### config.mk
export PLATFORM = ihp-sg13g2
export DESIGN_NAME = mem_arbiter_ctrl
export DESIGN_NICKNAME = d
export VERILOG_FILES = /design/src/rtl/mem_arbiter_ctrl_pkg.sv /design/src/rtl/mem_arbiter_ctrl_rr_arbiter.sv /design/src/rtl/mem_arbiter_ctrl.sv
export SDC_FILE = /design/constraint.sdc
export NUM_CORES = 1
export LEC_CHECK = 0
export BUFFER_PORTS_ARGS = -buffer_cell sg13g2_buf_2
export CORE_UTILIZATION = 53
export CTS_BUF_LIST = sg13g2_buf_4 sg13g2_buf_8
export CTS_CLUSTER_DIAMETER = 80
export DETAILED_ROUTE_END_ITERATION = 12
export GPL_TIMING_DRIVEN = 0
export PLACE_DENSITY = 0.88
export RECOVER_POWER = 100
export SETUP_SLACK_MARGIN = 0.05
export SYNTH_ARGS = -nofsm -noshare
export SYNTH_HDL_FRONTEND = slang
export SYNTH_SLANG_ARGS = --single-unit
### constraint.sdc
create_clock -name CLK -period 5.9 [get_ports CLK]
set_input_delay 0.295 -clock CLK [delete_from_list [all_inputs] [get_ports CLK]]
set_output_delay 0.295 -clock CLK [all_outputs]
set_load 0.005 [all_outputs]
### src/rtl/mem_arbiter_ctrl_pkg.sv
// ----------------------------------------------------------------------------
// mem_arbiter_ctrl_pkg
// Shared types and constants for the multi-port memory controller.
//   mem_width_t    : access width encoding carried on req_width / ram_width
//   mctrl_state_t  : controller FSM states
//   ARB_FIXED/ARB_RR : arbitration mode selectors
//   idx_width()    : width of a port index, never less than 1 bit
// ----------------------------------------------------------------------------
package mem_arbiter_ctrl_pkg;

    typedef enum logic [1:0] {
        BYTE = 2'd0,
        HALF = 2'd1,
        WORD = 2'd2
    } mem_width_t;

    typedef enum logic [1:0] {
        IDLE   = 2'd0,
        ACCESS = 2'd1,
        RESP   = 2'd2
    } mctrl_state_t;

    localparam int ARB_FIXED = 0;
    localparam int ARB_RR    = 1;

    function automatic int idx_width(input int n);
        return (n > 1) ? $clog2(n) : 1;
    endfunction

endpackage

### src/rtl/mem_arbiter_ctrl_rr_arbiter.sv
// ----------------------------------------------------------------------------
// mem_arbiter_ctrl_rr_arbiter
// Purely combinational request arbiter.
//   req          in  : one bit per requesting port
//   ptr          in  : round-robin start index (ignored in fixed mode)
//   grant_onehot out : one-hot grant, all zero when nobody requests
//   grant_idx    out : index of the granted port
//   grant_valid  out : at least one port requested
// Fixed mode scans from index 0; round-robin mode scans from ptr and wraps.
// ----------------------------------------------------------------------------
module mem_arbiter_ctrl_rr_arbiter
    import mem_arbiter_ctrl_pkg::*;
#(
    parameter int NUM_PORTS = 2,
    parameter int MODE      = ARB_FIXED,
    localparam int IDX_W    = idx_width(NUM_PORTS)
) (
    input  logic [NUM_PORTS-1:0] req,
    input  logic [IDX_W-1:0]     ptr,
    output logic [NUM_PORTS-1:0] grant_onehot,
    output logic [IDX_W-1:0]     grant_idx,
    output logic                 grant_valid
);

    int               cand;
    logic [IDX_W-1:0] cidx;

    always_comb begin
        grant_onehot = '0;
        grant_idx    = '0;
        grant_valid  = 1'b0;
        cand         = 0;
        cidx         = '0;
        for (int i = 0; i < NUM_PORTS; i++) begin
            if (MODE == ARB_RR) begin
                cand = (int'(ptr) + i) % NUM_PORTS;
            end else begin
                cand = i;
            end
            cidx = IDX_W'(cand);
            // First requester found in scan order wins.
            if (!grant_valid && req[cidx]) begin
                grant_valid        = 1'b1;
                grant_idx          = cidx;
                grant_onehot[cidx] = 1'b1;
            end
        end
    end

endmodule

### src/rtl/mem_arbiter_ctrl.sv
// ----------------------------------------------------------------------------
// mem_arbiter_ctrl
// Arbitrates NUM_PORTS requesters onto a single RAM port with a ready
// handshake, a one-cycle completion pulse and an ACCESS timeout.
//   CLK, RST            : clock (rising edge), asynchronous active-high reset
//   req_ren/req_wen     : per-port read / write request (write wins)
//   req_addr/req_store  : per-port address / write data, port i at [i*W +: W]
//   req_width           : per-port 2-bit access width
//   req_hit/req_err     : one-cycle completion / timeout pulse per port
//   req_load            : read data, valid while a req_hit bit is high
//   busy                : controller not IDLE
//   ram_*               : RAM request side, driven only in ACCESS
//   ram_load/ram_ready  : RAM read data / completion, sampled in ACCESS
// All outputs are decoded from registered state, so no req_* -> ram_* path.
// ----------------------------------------------------------------------------
module mem_arbiter_ctrl
    import mem_arbiter_ctrl_pkg::*;
#(
    parameter int NUM_PORTS = 2,
    parameter int ADDR_W    = 32,
    parameter int DATA_W    = 32,
    parameter int ARB_MODE  = ARB_FIXED,
    parameter int TIMEOUT   = 255
) (
    input  logic                          CLK,
    input  logic                          RST,
    input  logic [NUM_PORTS-1:0]          req_ren,
    input  logic [NUM_PORTS-1:0]          req_wen,
    input  logic [NUM_PORTS*ADDR_W-1:0]   req_addr,
    input  logic [NUM_PORTS*DATA_W-1:0]   req_store,
    input  logic [NUM_PORTS*2-1:0]        req_width,
    output logic [NUM_PORTS-1:0]          req_hit,
    output logic [NUM_PORTS-1:0]          req_err,
    output logic [DATA_W-1:0]             req_load,
    output logic                          busy,
    output logic [ADDR_W-1:0]             ram_addr,
    output logic [DATA_W-1:0]             ram_store,
    output logic [1:0]                    ram_width,
    output logic                          ram_ren,
    output logic                          ram_wen,
    input  logic [DATA_W-1:0]             ram_load,
    input  logic                          ram_ready
);

    localparam int IDX_W = idx_width(NUM_PORTS);
    localparam int CNT_W = (TIMEOUT > 1) ? $clog2(TIMEOUT) : 1;

    mctrl_state_t      state_q, state_d;
    logic [IDX_W-1:0]  grant_q, grant_d;
    logic [IDX_W-1:0]  ptr_q, ptr_d;
    logic              write_q, write_d;
    logic [ADDR_W-1:0] addr_q, addr_d;
    logic [DATA_W-1:0] store_q, store_d;
    logic [1:0]        width_q, width_d;
    logic [CNT_W-1:0]  cnt_q, cnt_d;
    logic              err_q, err_d;
    logic [DATA_W-1:0] load_q, load_d;

    logic [NUM_PORTS-1:0] req_vec;
    logic [NUM_PORTS-1:0] arb_onehot;
    logic [IDX_W-1:0]     arb_idx;
    logic                 arb_valid;

    logic [ADDR_W-1:0] addr_arr  [NUM_PORTS];
    logic [DATA_W-1:0] store_arr [NUM_PORTS];
    logic [1:0]        width_arr [NUM_PORTS];

    logic [ADDR_W-1:0] addr_sel;
    logic [DATA_W-1:0] store_sel;
    logic [1:0]        width_sel;
    logic              wen_sel;

    logic in_access;
    logic in_resp;

    genvar gi;
    generate
        for (gi = 0; gi < NUM_PORTS; gi++) begin : g_port
            assign req_vec[gi]   = req_ren[gi] | req_wen[gi];
            assign addr_arr[gi]  = req_addr[gi*ADDR_W +: ADDR_W];
            assign store_arr[gi] = req_store[gi*DATA_W +: DATA_W];
            assign width_arr[gi] = req_width[gi*2 +: 2];
            assign req_hit[gi]   = in_resp && (grant_q == IDX_W'(gi));
            assign req_err[gi]   = in_resp && err_q && (grant_q == IDX_W'(gi));
        end
    endgenerate

    mem_arbiter_ctrl_rr_arbiter #(
        .NUM_PORTS (NUM_PORTS),
        .MODE      (ARB_MODE)
    ) u_arb (
        .req          (req_vec),
        .ptr          (ptr_q),
        .grant_onehot (arb_onehot),
        .grant_idx    (arb_idx),
        .grant_valid  (arb_valid)
    );

    // AND-OR select of the granted port's request fields.
    always_comb begin
        addr_sel  = '0;
        store_sel = '0;
        width_sel = '0;
        wen_sel   = 1'b0;
        for (int i = 0; i < NUM_PORTS; i++) begin
            if (arb_onehot[i]) begin
                addr_sel  = addr_sel  | addr_arr[i];
                store_sel = store_sel | store_arr[i];
                width_sel = width_sel | width_arr[i];
                wen_sel   = wen_sel   | req_wen[i];
            end
        end
    end

    always_comb begin
        state_d = state_q;
        grant_d = grant_q;
        ptr_d   = ptr_q;
        write_d = write_q;
        addr_d  = addr_q;
        store_d = store_q;
        width_d = width_q;
        cnt_d   = cnt_q;
        err_d   = err_q;
        load_d  = load_q;
        unique case (state_q)
            IDLE: begin
                if (arb_valid) begin
                    grant_d = arb_idx;
                    write_d = wen_sel;
                    addr_d  = addr_sel;
                    store_d = wen_sel ? store_sel : '0;
                    width_d = width_sel;
                    cnt_d   = '0;
                    err_d   = 1'b0;
                    load_d  = '0;
                    state_d = ACCESS;
                end
            end
            ACCESS: begin
                if (ram_ready) begin
                    load_d  = write_q ? '0 : ram_load;
                    state_d = RESP;
                end else if (cnt_q == CNT_W'(TIMEOUT - 1)) begin
                    // Ready still absent after TIMEOUT access cycles.
                    err_d   = 1'b1;
                    load_d  = '0;
                    state_d = RESP;
                end else begin
                    cnt_d = cnt_q + 1'b1;
                end
            end
            RESP: begin
                state_d = IDLE;
                if (ARB_MODE == ARB_RR) begin
                    ptr_d = (grant_q == IDX_W'(NUM_PORTS - 1)) ? '0 : grant_q + 1'b1;
                end
            end
            default: state_d = IDLE;
        endcase
    end

    always_ff @(posedge CLK or posedge RST) begin
        if (RST) begin
            state_q <= IDLE;
            grant_q <= '0;
            ptr_q   <= '0;
            write_q <= 1'b0;
            addr_q  <= '0;
            store_q <= '0;
            width_q <= '0;
            cnt_q   <= '0;
            err_q   <= 1'b0;
            load_q  <= '0;
        end else begin
            state_q <= state_d;
            grant_q <= grant_d;
            ptr_q   <= ptr_d;
            write_q <= write_d;
            addr_q  <= addr_d;
            store_q <= store_d;
            width_q <= width_d;
            cnt_q   <= cnt_d;
            err_q   <= err_d;
            load_q  <= load_d;
        end
    end

    assign in_access = (state_q == ACCESS);
    assign in_resp   = (state_q == RESP);
    assign busy      = (state_q != IDLE);
    assign ram_ren   = in_access && !write_q;
    assign ram_wen   = in_access && write_q;
    assign ram_addr  = in_access ? addr_q  : '0;
    assign ram_store = in_access ? store_q : '0;
    assign ram_width = in_access ? width_q : '0;
    assign req_load  = in_resp   ? load_q  : '0;

endmodule

==> flow_summary_export.csv, run 1 <==
group,metric,value,unit
clock_network,clock_latency,0.34,ns
setup_path,cpPeakStageDelay,0.20,ns
synthesis,syn_avg_cell_area,15.7,sq um
placed_design,dp_hpwl,22800,um
synthesis,ys_warn_count,1,
layout,diodes,0,
clock_network,htreeDepth,4,
power_and_ir_drop,pwr-share-seq,54.9,%
detailed_routing,vias_per_cell,5.75,
timing,tightestPinTransition,0.349,ns
clock_network,path_clk_slew,0.04,ns
clock_network,cts_tree,"built",
placed_design,place.gp.congestion,0.638,
detailed_routing,wl_metal3,13200,um
synthesis,synth-compound-area-share,17.9,%
layout,stdcell_count,996,
clock_network,clock_path_buffers,2,
timing,finalMaxSlewViolations,0,
floorplan,ioPinCount,276,
setup_path,rr_startpoint,"cnt_q[5]",
synthesis,ys_ff_latch,111,
detailed_routing,ant_nets,0,
synthesis,syn_nets,810,
setup_path,cp-start-kind,"flop",
placed_design,dp_cells,978,
setup_path,crit-reg2reg-capture,"load_q[11]",
layout,fillCellCount,971,
detailed_routing,wl_metal4,553,um
timing,grt_setup_unrepaired,"no",
timing,timing.final.crit_period,2.06,ns
timing,drv_fanout,1,
power_and_ir_drop,p_leak,0.409,uW
grt,grt_max_degree,17,
min_path,min_path_type,"in2reg",
floorplan,die_w,172,um
setup_path,arrival,1.77,ns
synthesis,ys_types,29,
synthesis,synth_area,0.0100,sq mm
synthesis,synthXorXnorAreaFrac,0,%
timing,final.setup.tns,0,ns
floorplan,die_h,172,um
power_and_ir_drop,ir_drop,3.55,mV
synthesis,synthMuxAreaShare,0.543,%
floorplan,row_count,36,
clock_network,ctsHoldBuffers,0,
timing,maxSlewHeadroom,86.1,%
detailed_routing,first_pass_iters,4,
floorplan,die_area,0.0298,sq mm
synthesis,synthSimpleGateAreaFrac,18.7,%
min_path,whs_endpoint,"load_q[5]",
detailed_routing,drt_iter0_drc,303,
clock_network,cts_setup_buffers,0,
detailed_routing,avgRoutedWirePerCell,27.1,um
setup_path,critPathKind,"reg2out",
setup_path,cp_num_buf_inv,6,
setup_path,critPathMaxFanout,8,
synthesis,synthFlopType,"dfrbpq_1",
setup_path,cp_top_family,"buffers and inverters",
timing,finalCritPeriodShare,35.0,%
synthesis,synth_comb_area_leader,"simple AND/OR/NAND/NOR gates",
timing,clock_skew,0.00524,ns
floorplan,core,0.0186,sq mm
power_and_ir_drop,p_int,1950,uW
grt,grt_pass1_vias,5914,
power_and_ir_drop,power_density,206,mW/mm^2
setup_path,crit_required,5.61,ns
detailed_routing,num_vias,5727,
floorplan,start_util,53.8,%
layout,nets,1168,
power_and_ir_drop,p_switching,760,uW
detailed_routing,drc,0,
grt,grt_pass1_wl,40000,um
setup_path,rr_worst_depth,6,
timing,fmax,485,MHz
placed_design,io_buffers,274,
grt,antenna_found_initial,0,
synthesis,syn-instance-count,639,
power_and_ir_drop,clockPowerShare,13.9,%
synthesis,yosysSeqAreaShare,54.3,%
setup_path,critPathMostFrequentCell,"buf_1",
flow_run,drv_cap,0,
min_path,hold_path.startpoint,"ram_load[5]",
power_and_ir_drop,pwr-share-comb,31.2,%
status,failed_checks,"fanout limit",
floorplan,tap_cells,0,
setup_path,worstPathCellList,"buf_1 > nor2b_1 > buf_1 > buf_1 > buf_1 > buf_1 > and2_1 > buf_1",
layout,syn_to_final_growth,31.5,%
setup_path,r2r_setup_slack,4.05,ns
status,outcome,"finished with violations",
min_path,hold_depth,3,
clock_network,cts_resized,0,
grt,gr-usage-all-layers,12.0,%
clock_network,cts_root_buffer,"buf_4",
setup_path,slowest_stage,"dfrbpq_1",
setup_path,cp-end-kind,"primary output",
detailed_routing,metal2_length,13200,um
timing,setup_viol,0,
timing,hold_violations,0,
grt,grt-ovfl-total,0,
clock_network,clock_sinks,111,
clock_network,cts_made_buffers,17,
power_and_ir_drop,swShare,28.0,%
detailed_routing,wl,27000,um
layout,drive_above_1_share,22.2,%
worst max-delay path by stage:
stage | endpoint | slack, ns | cells past startpoint | start
2_1_floorplan | addr_q[0] | 3.49 | 1 | RST
3_3_place_gp | load_q[21] | 2.77 | 2 | RST
3_5_place_dp | ram_store[0] | 4.24 | 8 | state_q[0]
4_1_cts | ram_store[0] | 3.87 | 8 | state_q[0]
5_1_grt | ram_store[0] | 3.67 | 8 | state_q[0]
6_report | ram_store[0] | 3.84 | 8 | state_q[0]
placed cells by master (no fill, tap or decap), types with 4 or more instances in the layout:
cell / count
buf_2: 201
buf_1: 188
dfrbpq_1: 111
o21ai_1: 105
inv_1: 73
nand2_1: 71
a22oi_1: 69
and2_1: 68
nor3_1: 36
nor2_1: 18
buf_8: 16
a21oi_1: 5
nor2b_1: 4
sequential cells by signal, indices dropped and copies added, names as in the netlist:
signal and count:
addr_q 32, cnt_q 8, err_q 1, grant_q 1
load_q 32, state_q 2, store_q 32, width_q 2
write_q 1
layout make-up:
type | instances | area (sq um) | area share [%]
multi-input combinational | 403 | 3710 | 28.2
timing repair buffer | 339 | 2820 | 21.4
inverter | 72 | 392 | 2.98
buffer | 53 | 421 | 3.20
sequential | 111 | 5440 | 41.3
clock inverter | 1 | 5.44 | 0.0413
clock buffer | 17 | 392 | 2.98
power by group through the flow:
stage                     sequential [uW]  clock (uW)  combinational, uW
after global placement               1500           0                807
after detailed placement             1500           0                889
after floorplan                      1480           0                506
after global routing                 1500         410                941
final                                1490         378                846
after CTS                            1490         385                893
worst reg2reg max path, stage delays in order, from the launching register on:
cell and delay, ns:
dfrbpq_1 0.22, and4_1 0.20, nand4_1 0.24, a21oi_1 0.26
dlygate4sd3_1 0.49, buf_1 0.20, o21ai_1 0.11
metrics by stage:
| step | setup slack (ns) | hold WS [ns] | utilization [%] | instance area, sq um | total power (uW) |
|---|---|---|---|---|---|
| floorplan | 3.49 | 0.262 | - | 10000 | 1990 |
| detailed placement | 4.24 | 0.275 | 69.7 | 13000 | 2390 |
| CTS | 3.87 | 0.103 | 71.8 | 13400 | 2770 |
| global placement | 2.77 | 0.270 | 67.2 | 12500 | 2310 |
| finish | 3.84 | 0.118 | 70.8 | 13200 | 2710 |
| global route | 3.67 | 0.0919 | 70.8 | 13200 | 2860 |
cell families after synthesis:
logic type / count (synthesis)
buffers and inverters: 125
muxes: 3
and+or+nand+nor: 218
AOI/OAI and AO/OA: 182
DFF: 111
cells in the mapped netlist, types with 3 or more instances:
library cell,count,area [sq um]
buf_1,37,269
a21o_1,3,38.1
nor2_1,17,123
a22oi_1,69,749
mux2_1,3,54.4
a21oi_1,3,27.2
nor2b_1,4,36.3
and2_1,68,617
dfrbpq_1,111,5440
nand4_1,3,32.7
nor3_1,35,318
inv_1,71,386
nand2b_1,3,27.2
and3_1,3,38.1
nand2_1,71,515
o21ai_1,105,953
buf_2,13,118
buf_8,3,70.8
routing by layer:
| metal | part of all wire [%] | vias to the layer above | global-route usage (%) |
|---|---|---|---|
| Metal2 | 49 | 2673 | 27.8 |
| Metal1 | - | 2949 | - |
| Metal3 | 49 | 105 | 20.6 |
| Metal5 | 0 | - | 0 |
| Metal4 | 2.0 | 0 | 0.215 |
(Power assumes the default switching activity.)
==> inputs of run 2 (changes only) <==
Settings changed: CORE_UTILIZATION 53 to 45, PLACE_DENSITY 0.88 to 0.8.
Clock period 5.9 ns to 1.8 ns, I/O delays scaled along.
==> run 2 against run 1 <==
  * The flow still finishes with violations (fanout limit)
  * Worst hold slack got worse by 0.095 ns
  * Wire length up 1.2%
  * Largest cell class unchanged
  * Cell count rose by 0.30%
==> flow_summary_export.csv, run 2 (same netlist as run 1, synthesis figures left out) <==
group,metric,value,unit
clock_network,cts_tree,"built",
detailed_routing,first_pass_iters,4,
layout,nets,1171,
grt,antenna_found_initial,0,
layout,fillCellCount,1239,
floorplan,start_util,45.7,%
flow_run,drv_cap,0,
grt,gr-usage-all-layers,10.6,%
setup_path,arrival,1.56,ns
grt,grt-ovfl-total,0,
layout,final_common_cell,"buf_2",
power_and_ir_drop,ir_drop,9.22,mV
placed_design,dp_hpwl,22800,um
power_and_ir_drop,swShare,28.0,%
detailed_routing,avgRoutedWirePerCell,27.4,um
placed_design,io_buffers,274,
placed_design,pre_cts_slack,0.158,ns
clock_network,clock_sinks,111,
floorplan,tap_cells,0,
clock_network,htreeDepth,4,
status,outcome,"finished with violations",
power_and_ir_drop,pwr-share-seq,54.6,%
layout,syn_to_final_growth,31.8,%
timing,fmax,605,MHz
detailed_routing,drt_iter0_drc,296,
timing,setup_viol,0,
setup_path,crit_required,1.71,ns
setup_path,cp-start-kind,"flop",
setup_path,cp-end-kind,"primary output",
layout,top_regs,"addr_q: 32 flops, load_q: 32 flops, store_q: 32 flops",
timing,fin_ws,0.147,ns
clock_network,path_clk_slew,0.03,ns
power_and_ir_drop,clockPowerShare,14.2,%
min_path,min_path_type,"in2reg",
setup_path,critPathKind,"reg2out",
setup_path,slowest_stage,"dfrbpq_1",
timing,finalCritPeriodShare,91.8,%
timing,finalMaxSlewViolations,0,
floorplan,die_h,184,um
timing,timing.final.crit_period,1.65,ns
detailed_routing,vias_per_cell,5.71,
setup_path,critPathMostFrequentCell,"buf_2",
clock_network,cts_root_buffer,"buf_8",
timing,grt_setup_unrepaired,"no",
timing,drv_fanout,1,
power_and_ir_drop,power_density,678,mW/mm^2
detailed_routing,wl,27400,um
grt,grt_max_degree,17,
grt,grt_pass1_wl,40800,um
power_and_ir_drop,power,8950,uW
clock_network,clock_path_buffers,2,
setup_path,cpPeakStageDelay,0.19,ns
detailed_routing,ant_nets,0,
power_and_ir_drop,pwr-share-comb,31.3,%
power_and_ir_drop,p_leak,0.610,uW
setup_path,worstPathCellList,"buf_2 > buf_2 > nor2b_2 > buf_2 > buf_2 > buf_2 > buf_1 > and2_1 > buf_1",
clock_network,clock_latency,0.23,ns
setup_path,critPathMaxFanout,8,
layout,final_cell_mix,"buf_2, buf_1, dfrbpq_1",
floorplan,core,0.0219,sq mm
timing,tightestPinTransition,0.322,ns
floorplan,die_area,0.0339,sq mm
layout,diodes,0,
floorplan,die_w,184,um
floorplan,row_count,39,
timing,final.setup.tns,0,ns
detailed_routing,num_vias,5700,
grt,grt_pass1_vias,5890,
layout,drive_above_1_share,23.4,%
timing,clock_skew,0.00590,ns
status,failed_checks,"fanout limit",
power_and_ir_drop,p_switching,2510,uW
placed_design,place.gp.congestion,0.607,
detailed_routing,drc,0,
clock_network,cts_made_buffers,17,
timing,hold_violations,0,
timing,maxSlewHeadroom,87.2,%
floorplan,ioPinCount,276,
power_and_ir_drop,p_int,6440,uW
==> run 2: layout make-up <==
cell class	instances	area (sq um)	share of cell area [%]
sequential	111	5440	41.2
multi-input combinational	403	3720	28.2
timing repair buffer	342	2850	21.6
clock buffer	17	401	3.04
buffer	53	401	3.04
inverter	72	392	2.97
clock inverter	1	5.44	0.0412
==> run 2: per-layer routing <==
metal / vias up / routed length (um) / global-route usage (%)
Metal3: 132 / 13500 / 18.6
Metal2: 2611 / 13000 / 24.4
Metal5: - / 64 / 0
Metal4: 4 / 729 / 0.0927
Metal1: 2953 / - / -
==> run 2: final timing paths <==
check                                 start             to  slack (ns)  cells past startpoint
worst max-delay path             state_q[0]  ram_store[14]        0.15                      9
worst min-delay path            ram_load[4]      load_q[4]        0.02                      3
worst max register to register   state_q[1]      addr_q[8]        0.26                      8
worst min register to register  store_q[25]    store_q[25]        0.28                      2
max in group asynchronous               RST    store_q[19]        0.80                      6
min in group asynchronous               RST      addr_q[9]        0.44                      4
==> run 2: critical path: cells and delay by family, from the launching register on <==
family | cells | cell delay, ns
flip-flops | 1 | 0.19
buffers and inverters | 7 | 0.85
AND/OR/NAND/NOR | 2 | 0.29
==> run 2: power by group through the flow <==
| stage | registers [uW] | logic [uW] | clock network, uW |
|---|---|---|---|
| floorplan | 4850 | 1660 | 0 |
| global placement | 4900 | 2660 | 0 |
| detailed placement | 4920 | 2920 | 0 |
| CTS | 4890 | 2940 | 1290 |
| global route | 4950 | 3120 | 1370 |
| finish | 4880 | 2800 | 1270 |
==> run 2: through the flow <==
step	cell area [sq um]	hold WS, ns	utilization, %	cells
floorplan	10000	0.186	-	639
global placement	12500	0.252	57.0	913
detailed placement	13000	0.258	59.2	978
CTS	13400	0.0123	61.0	996
global route	13200	0.00573	60.2	999
finish	13200	0.0223	60.2	999
==> run 2: what timing repair did <==
| item | in CTS | in global routing |
|---|---|---|
| gates resized for setup | 2 | 5 |
| setup endpoints to repair | 48 | 48 |
| cloned | 0 | 0 |
| hold buffers | 0 | 0 |
| setup buffers | 0 | 3 |
==> inputs of run 3 (changes only) <==
Settings changed: CELL_PAD_IN_SITES_DETAIL_PLACEMENT set to 1, CELL_PAD_IN_SITES_GLOBAL_PLACEMENT set to 2, CORE_ASPECT_RATIO set to 0.7, CORE_UTILIZATION 45 to 27, PLACE_DENSITY 0.8 to not set, PLACE_DENSITY_LB_ADDON set to 0.1.
==> run 3 against run 2 <==
  * The flow still finishes with violations (fanout limit)
  * Clock power is essentially flat
  * Register-to-register slack gained 0.02 ns
  * Cell count grew 1.2%
  * Flip-flop and latch count is the same
  * Worst setup slack gained 0.051 ns
  * Clock-buffer cell count is the same
  * Power grew 1.5%
  * Sequential power is essentially flat
  * Fmax grew 3.2%
  * Non-clock buffer count grew 12
  * Critical path type unchanged
  * Critical endpoint is now ram_store[5]
  * Highest routed layer is now Metal4
==> flow_summary_export.csv, run 3 (same netlist as run 1, synthesis figures left out) <==
group,metric,value,unit
power_and_ir_drop,power_density,674,mW/mm^2
timing,timing.final.crit_period,1.60,ns
clock_network,clock_sinks,111,
layout,top_regs,"addr_q: 32 flops, load_q: 32 flops, store_q: 32 flops",
layout,drive_above_1_share,24.0,%
timing,hold_violations,0,
setup_path,slowest_stage,"dfrbpq_1",
grt,gr-usage-all-layers,8.14,%
layout,nets,1183,
clock_network,htreeDepth,4,
setup_path,critPathKind,"reg2out",
grt,grt_pass1_wl,47900,um
layout,final_common_cell,"buf_2",
floorplan,die_area,0.0520,sq mm
power_and_ir_drop,ir_drop,20.8,mV
floorplan,die_h,196,um
detailed_routing,wl,32700,um
grt,antenna_found_initial,0,
layout,syn_to_final_growth,34.4,%
setup_path,crit_required,1.71,ns
detailed_routing,num_vias,5662,
status,failed_checks,"fanout limit",
clock_network,clock_latency,0.23,ns
detailed_routing,drc,0,
layout,diodes,0,
detailed_routing,wl_metal3,15100,um
detailed_routing,vias_per_cell,5.60,
setup_path,cp-end-kind,"primary output",
power_and_ir_drop,p_leak,1.41,uW
placed_design,place.gp.congestion,0.598,
timing,setup_viol,0,
status,outcome,"finished with violations",
timing,fmax,624,MHz
grt,grt_pass1_vias,6444,
placed_design,io_buffers,274,
clock_network,cts_tree,"built",
timing,clock_skew,0.00302,ns
setup_path,critPathMaxFanout,8,
clock_network,cts_made_buffers,17,
detailed_routing,first_pass_iters,4,
setup_path,worstPathCellList,"buf_2 > buf_4 > nor2b_2 > buf_1 > buf_4 > buf_1 > buf_2 > and2_1 > buf_1",
detailed_routing,ant_nets,0,
detailed_routing,metal2_length,17300,um
min_path,min_path_type,"in2reg",
timing,grt_setup_unrepaired,"no",
layout,final_cell_mix,"buf_2, buf_1, dfrbpq_1",
detailed_routing,drt_iter0_drc,219,
detailed_routing,wl_metal4,362,um
placed_design,pre_cts_slack,0.0486,ns
grt,grt_max_degree,17,
timing,maxSlewHeadroom,88.1,%
clock_network,clock_path_buffers,2,
floorplan,start_util,27.4,%
setup_path,cp_top_family,"buffers and inverters",
clock_network,path_clk_slew,0.03,ns
setup_path,cp_num_buf_inv,7,
detailed_routing,avgRoutedWirePerCell,32.3,um
grt,grt-ovfl-total,0,
setup_path,cp-start-kind,"flop",
floorplan,tap_cells,0,
setup_path,cpPeakStageDelay,0.19,ns
layout,fin_util,36.9,%
placed_design,dp_hpwl,27100,um
setup_path,critPathMostFrequentCell,"buf_1",
floorplan,row_count,42,
floorplan,die_w,265,um
flow_run,drv_cap,0,
timing,drv_fanout,1,
timing,fin_ws,0.198,ns
floorplan,core,0.0365,sq mm
setup_path,arrival,1.51,ns
clock_network,cts_root_buffer,"buf_8",
timing,finalMaxSlewViolations,0,
timing,finalCritPeriodShare,89.0,%
floorplan,ioPinCount,276,
timing,tightestPinTransition,0.298,ns
[run 3: changes by cell type in the layout (fill, tap and decap cells not counted)]
cell           change
nor3_2             +1
buf_2              +6
buf_1             -12
buf_4              +2
dlygate4sd3_1     +16
nor3_1             -1
[run 3: worst paths after layout]
| kind | from | to | slack [ns] | depth (start not counted) |
|---|---|---|---|---|
| max | state_q[0] | ram_store[5] | 0.20 | 9 |
| max reg2reg | cnt_q[3] | load_q[13] | 0.28 | 6 |
| min | ram_load[0] | load_q[0] | 0.02 | 3 |
| min reg2reg | store_q[19] | store_q[19] | 0.28 | 2 |
| min in group asynchronous | RST | load_q[31] | 0.35 | 3 |
| max in group asynchronous | RST | store_q[9] | 0.65 | 6 |
[run 3: cell type report]
class,instances,area [sq um]
inverter,72,392
multi-input combinational,403,3720
clock inverter,1,5.44
buffer,53,403
fill,2717,23000
timing repair buffer,354,3110
sequential,111,5440
clock buffer,17,401
[run 3: stage by stage]
step                TNS [ns]  hold slack, ns  total power, uW  instance area [sq um]  std cells
floorplan                  0           0.186             6500                  10000        639
global placement       -1.22           0.254             7710                  12500        913
detailed placement         0           0.256             8000                  12900        974
CTS                        0         0.00145             9370                  13600       1006
global route               0         0.00134             9690                  13500       1011
finish                     0          0.0227             9080                  13500       1011
[run 3: timing repair]
item | in CTS | in global routing
gates resized for setup | 8 | 3
hold buffers | 14 | 2
setup buffers | 0 | 1
endpoints found under the hold margin | 14 | 2
endpoints found under the setup margin | 60 | 48
[run 3: tightest hold or removal path: stages]
cell	delay (ns)
buf_2	0.06
nand2_1	0.03
o21ai_1	0.04
[run 3: power breakdown]
group | total (uW) | internal (uW) | switching [uW]
Combinational | 2900 | 1150 | 1750
Sequential | 4890 | 4630 | 253
Clock | 1300 | 691 | 604
Total | 9080 | 6470 | 2610
[run 3: routing by layer]
metal / vias to the layer above / global-route usage (%) / part of all wire, %
Metal1: 2971 / - / -
Metal2: 2645 / 19.1 / 53
Metal3: 46 / 13.9 / 46
Metal4: 0 / 0 / 1.1
Metal5: - / 0 / 0
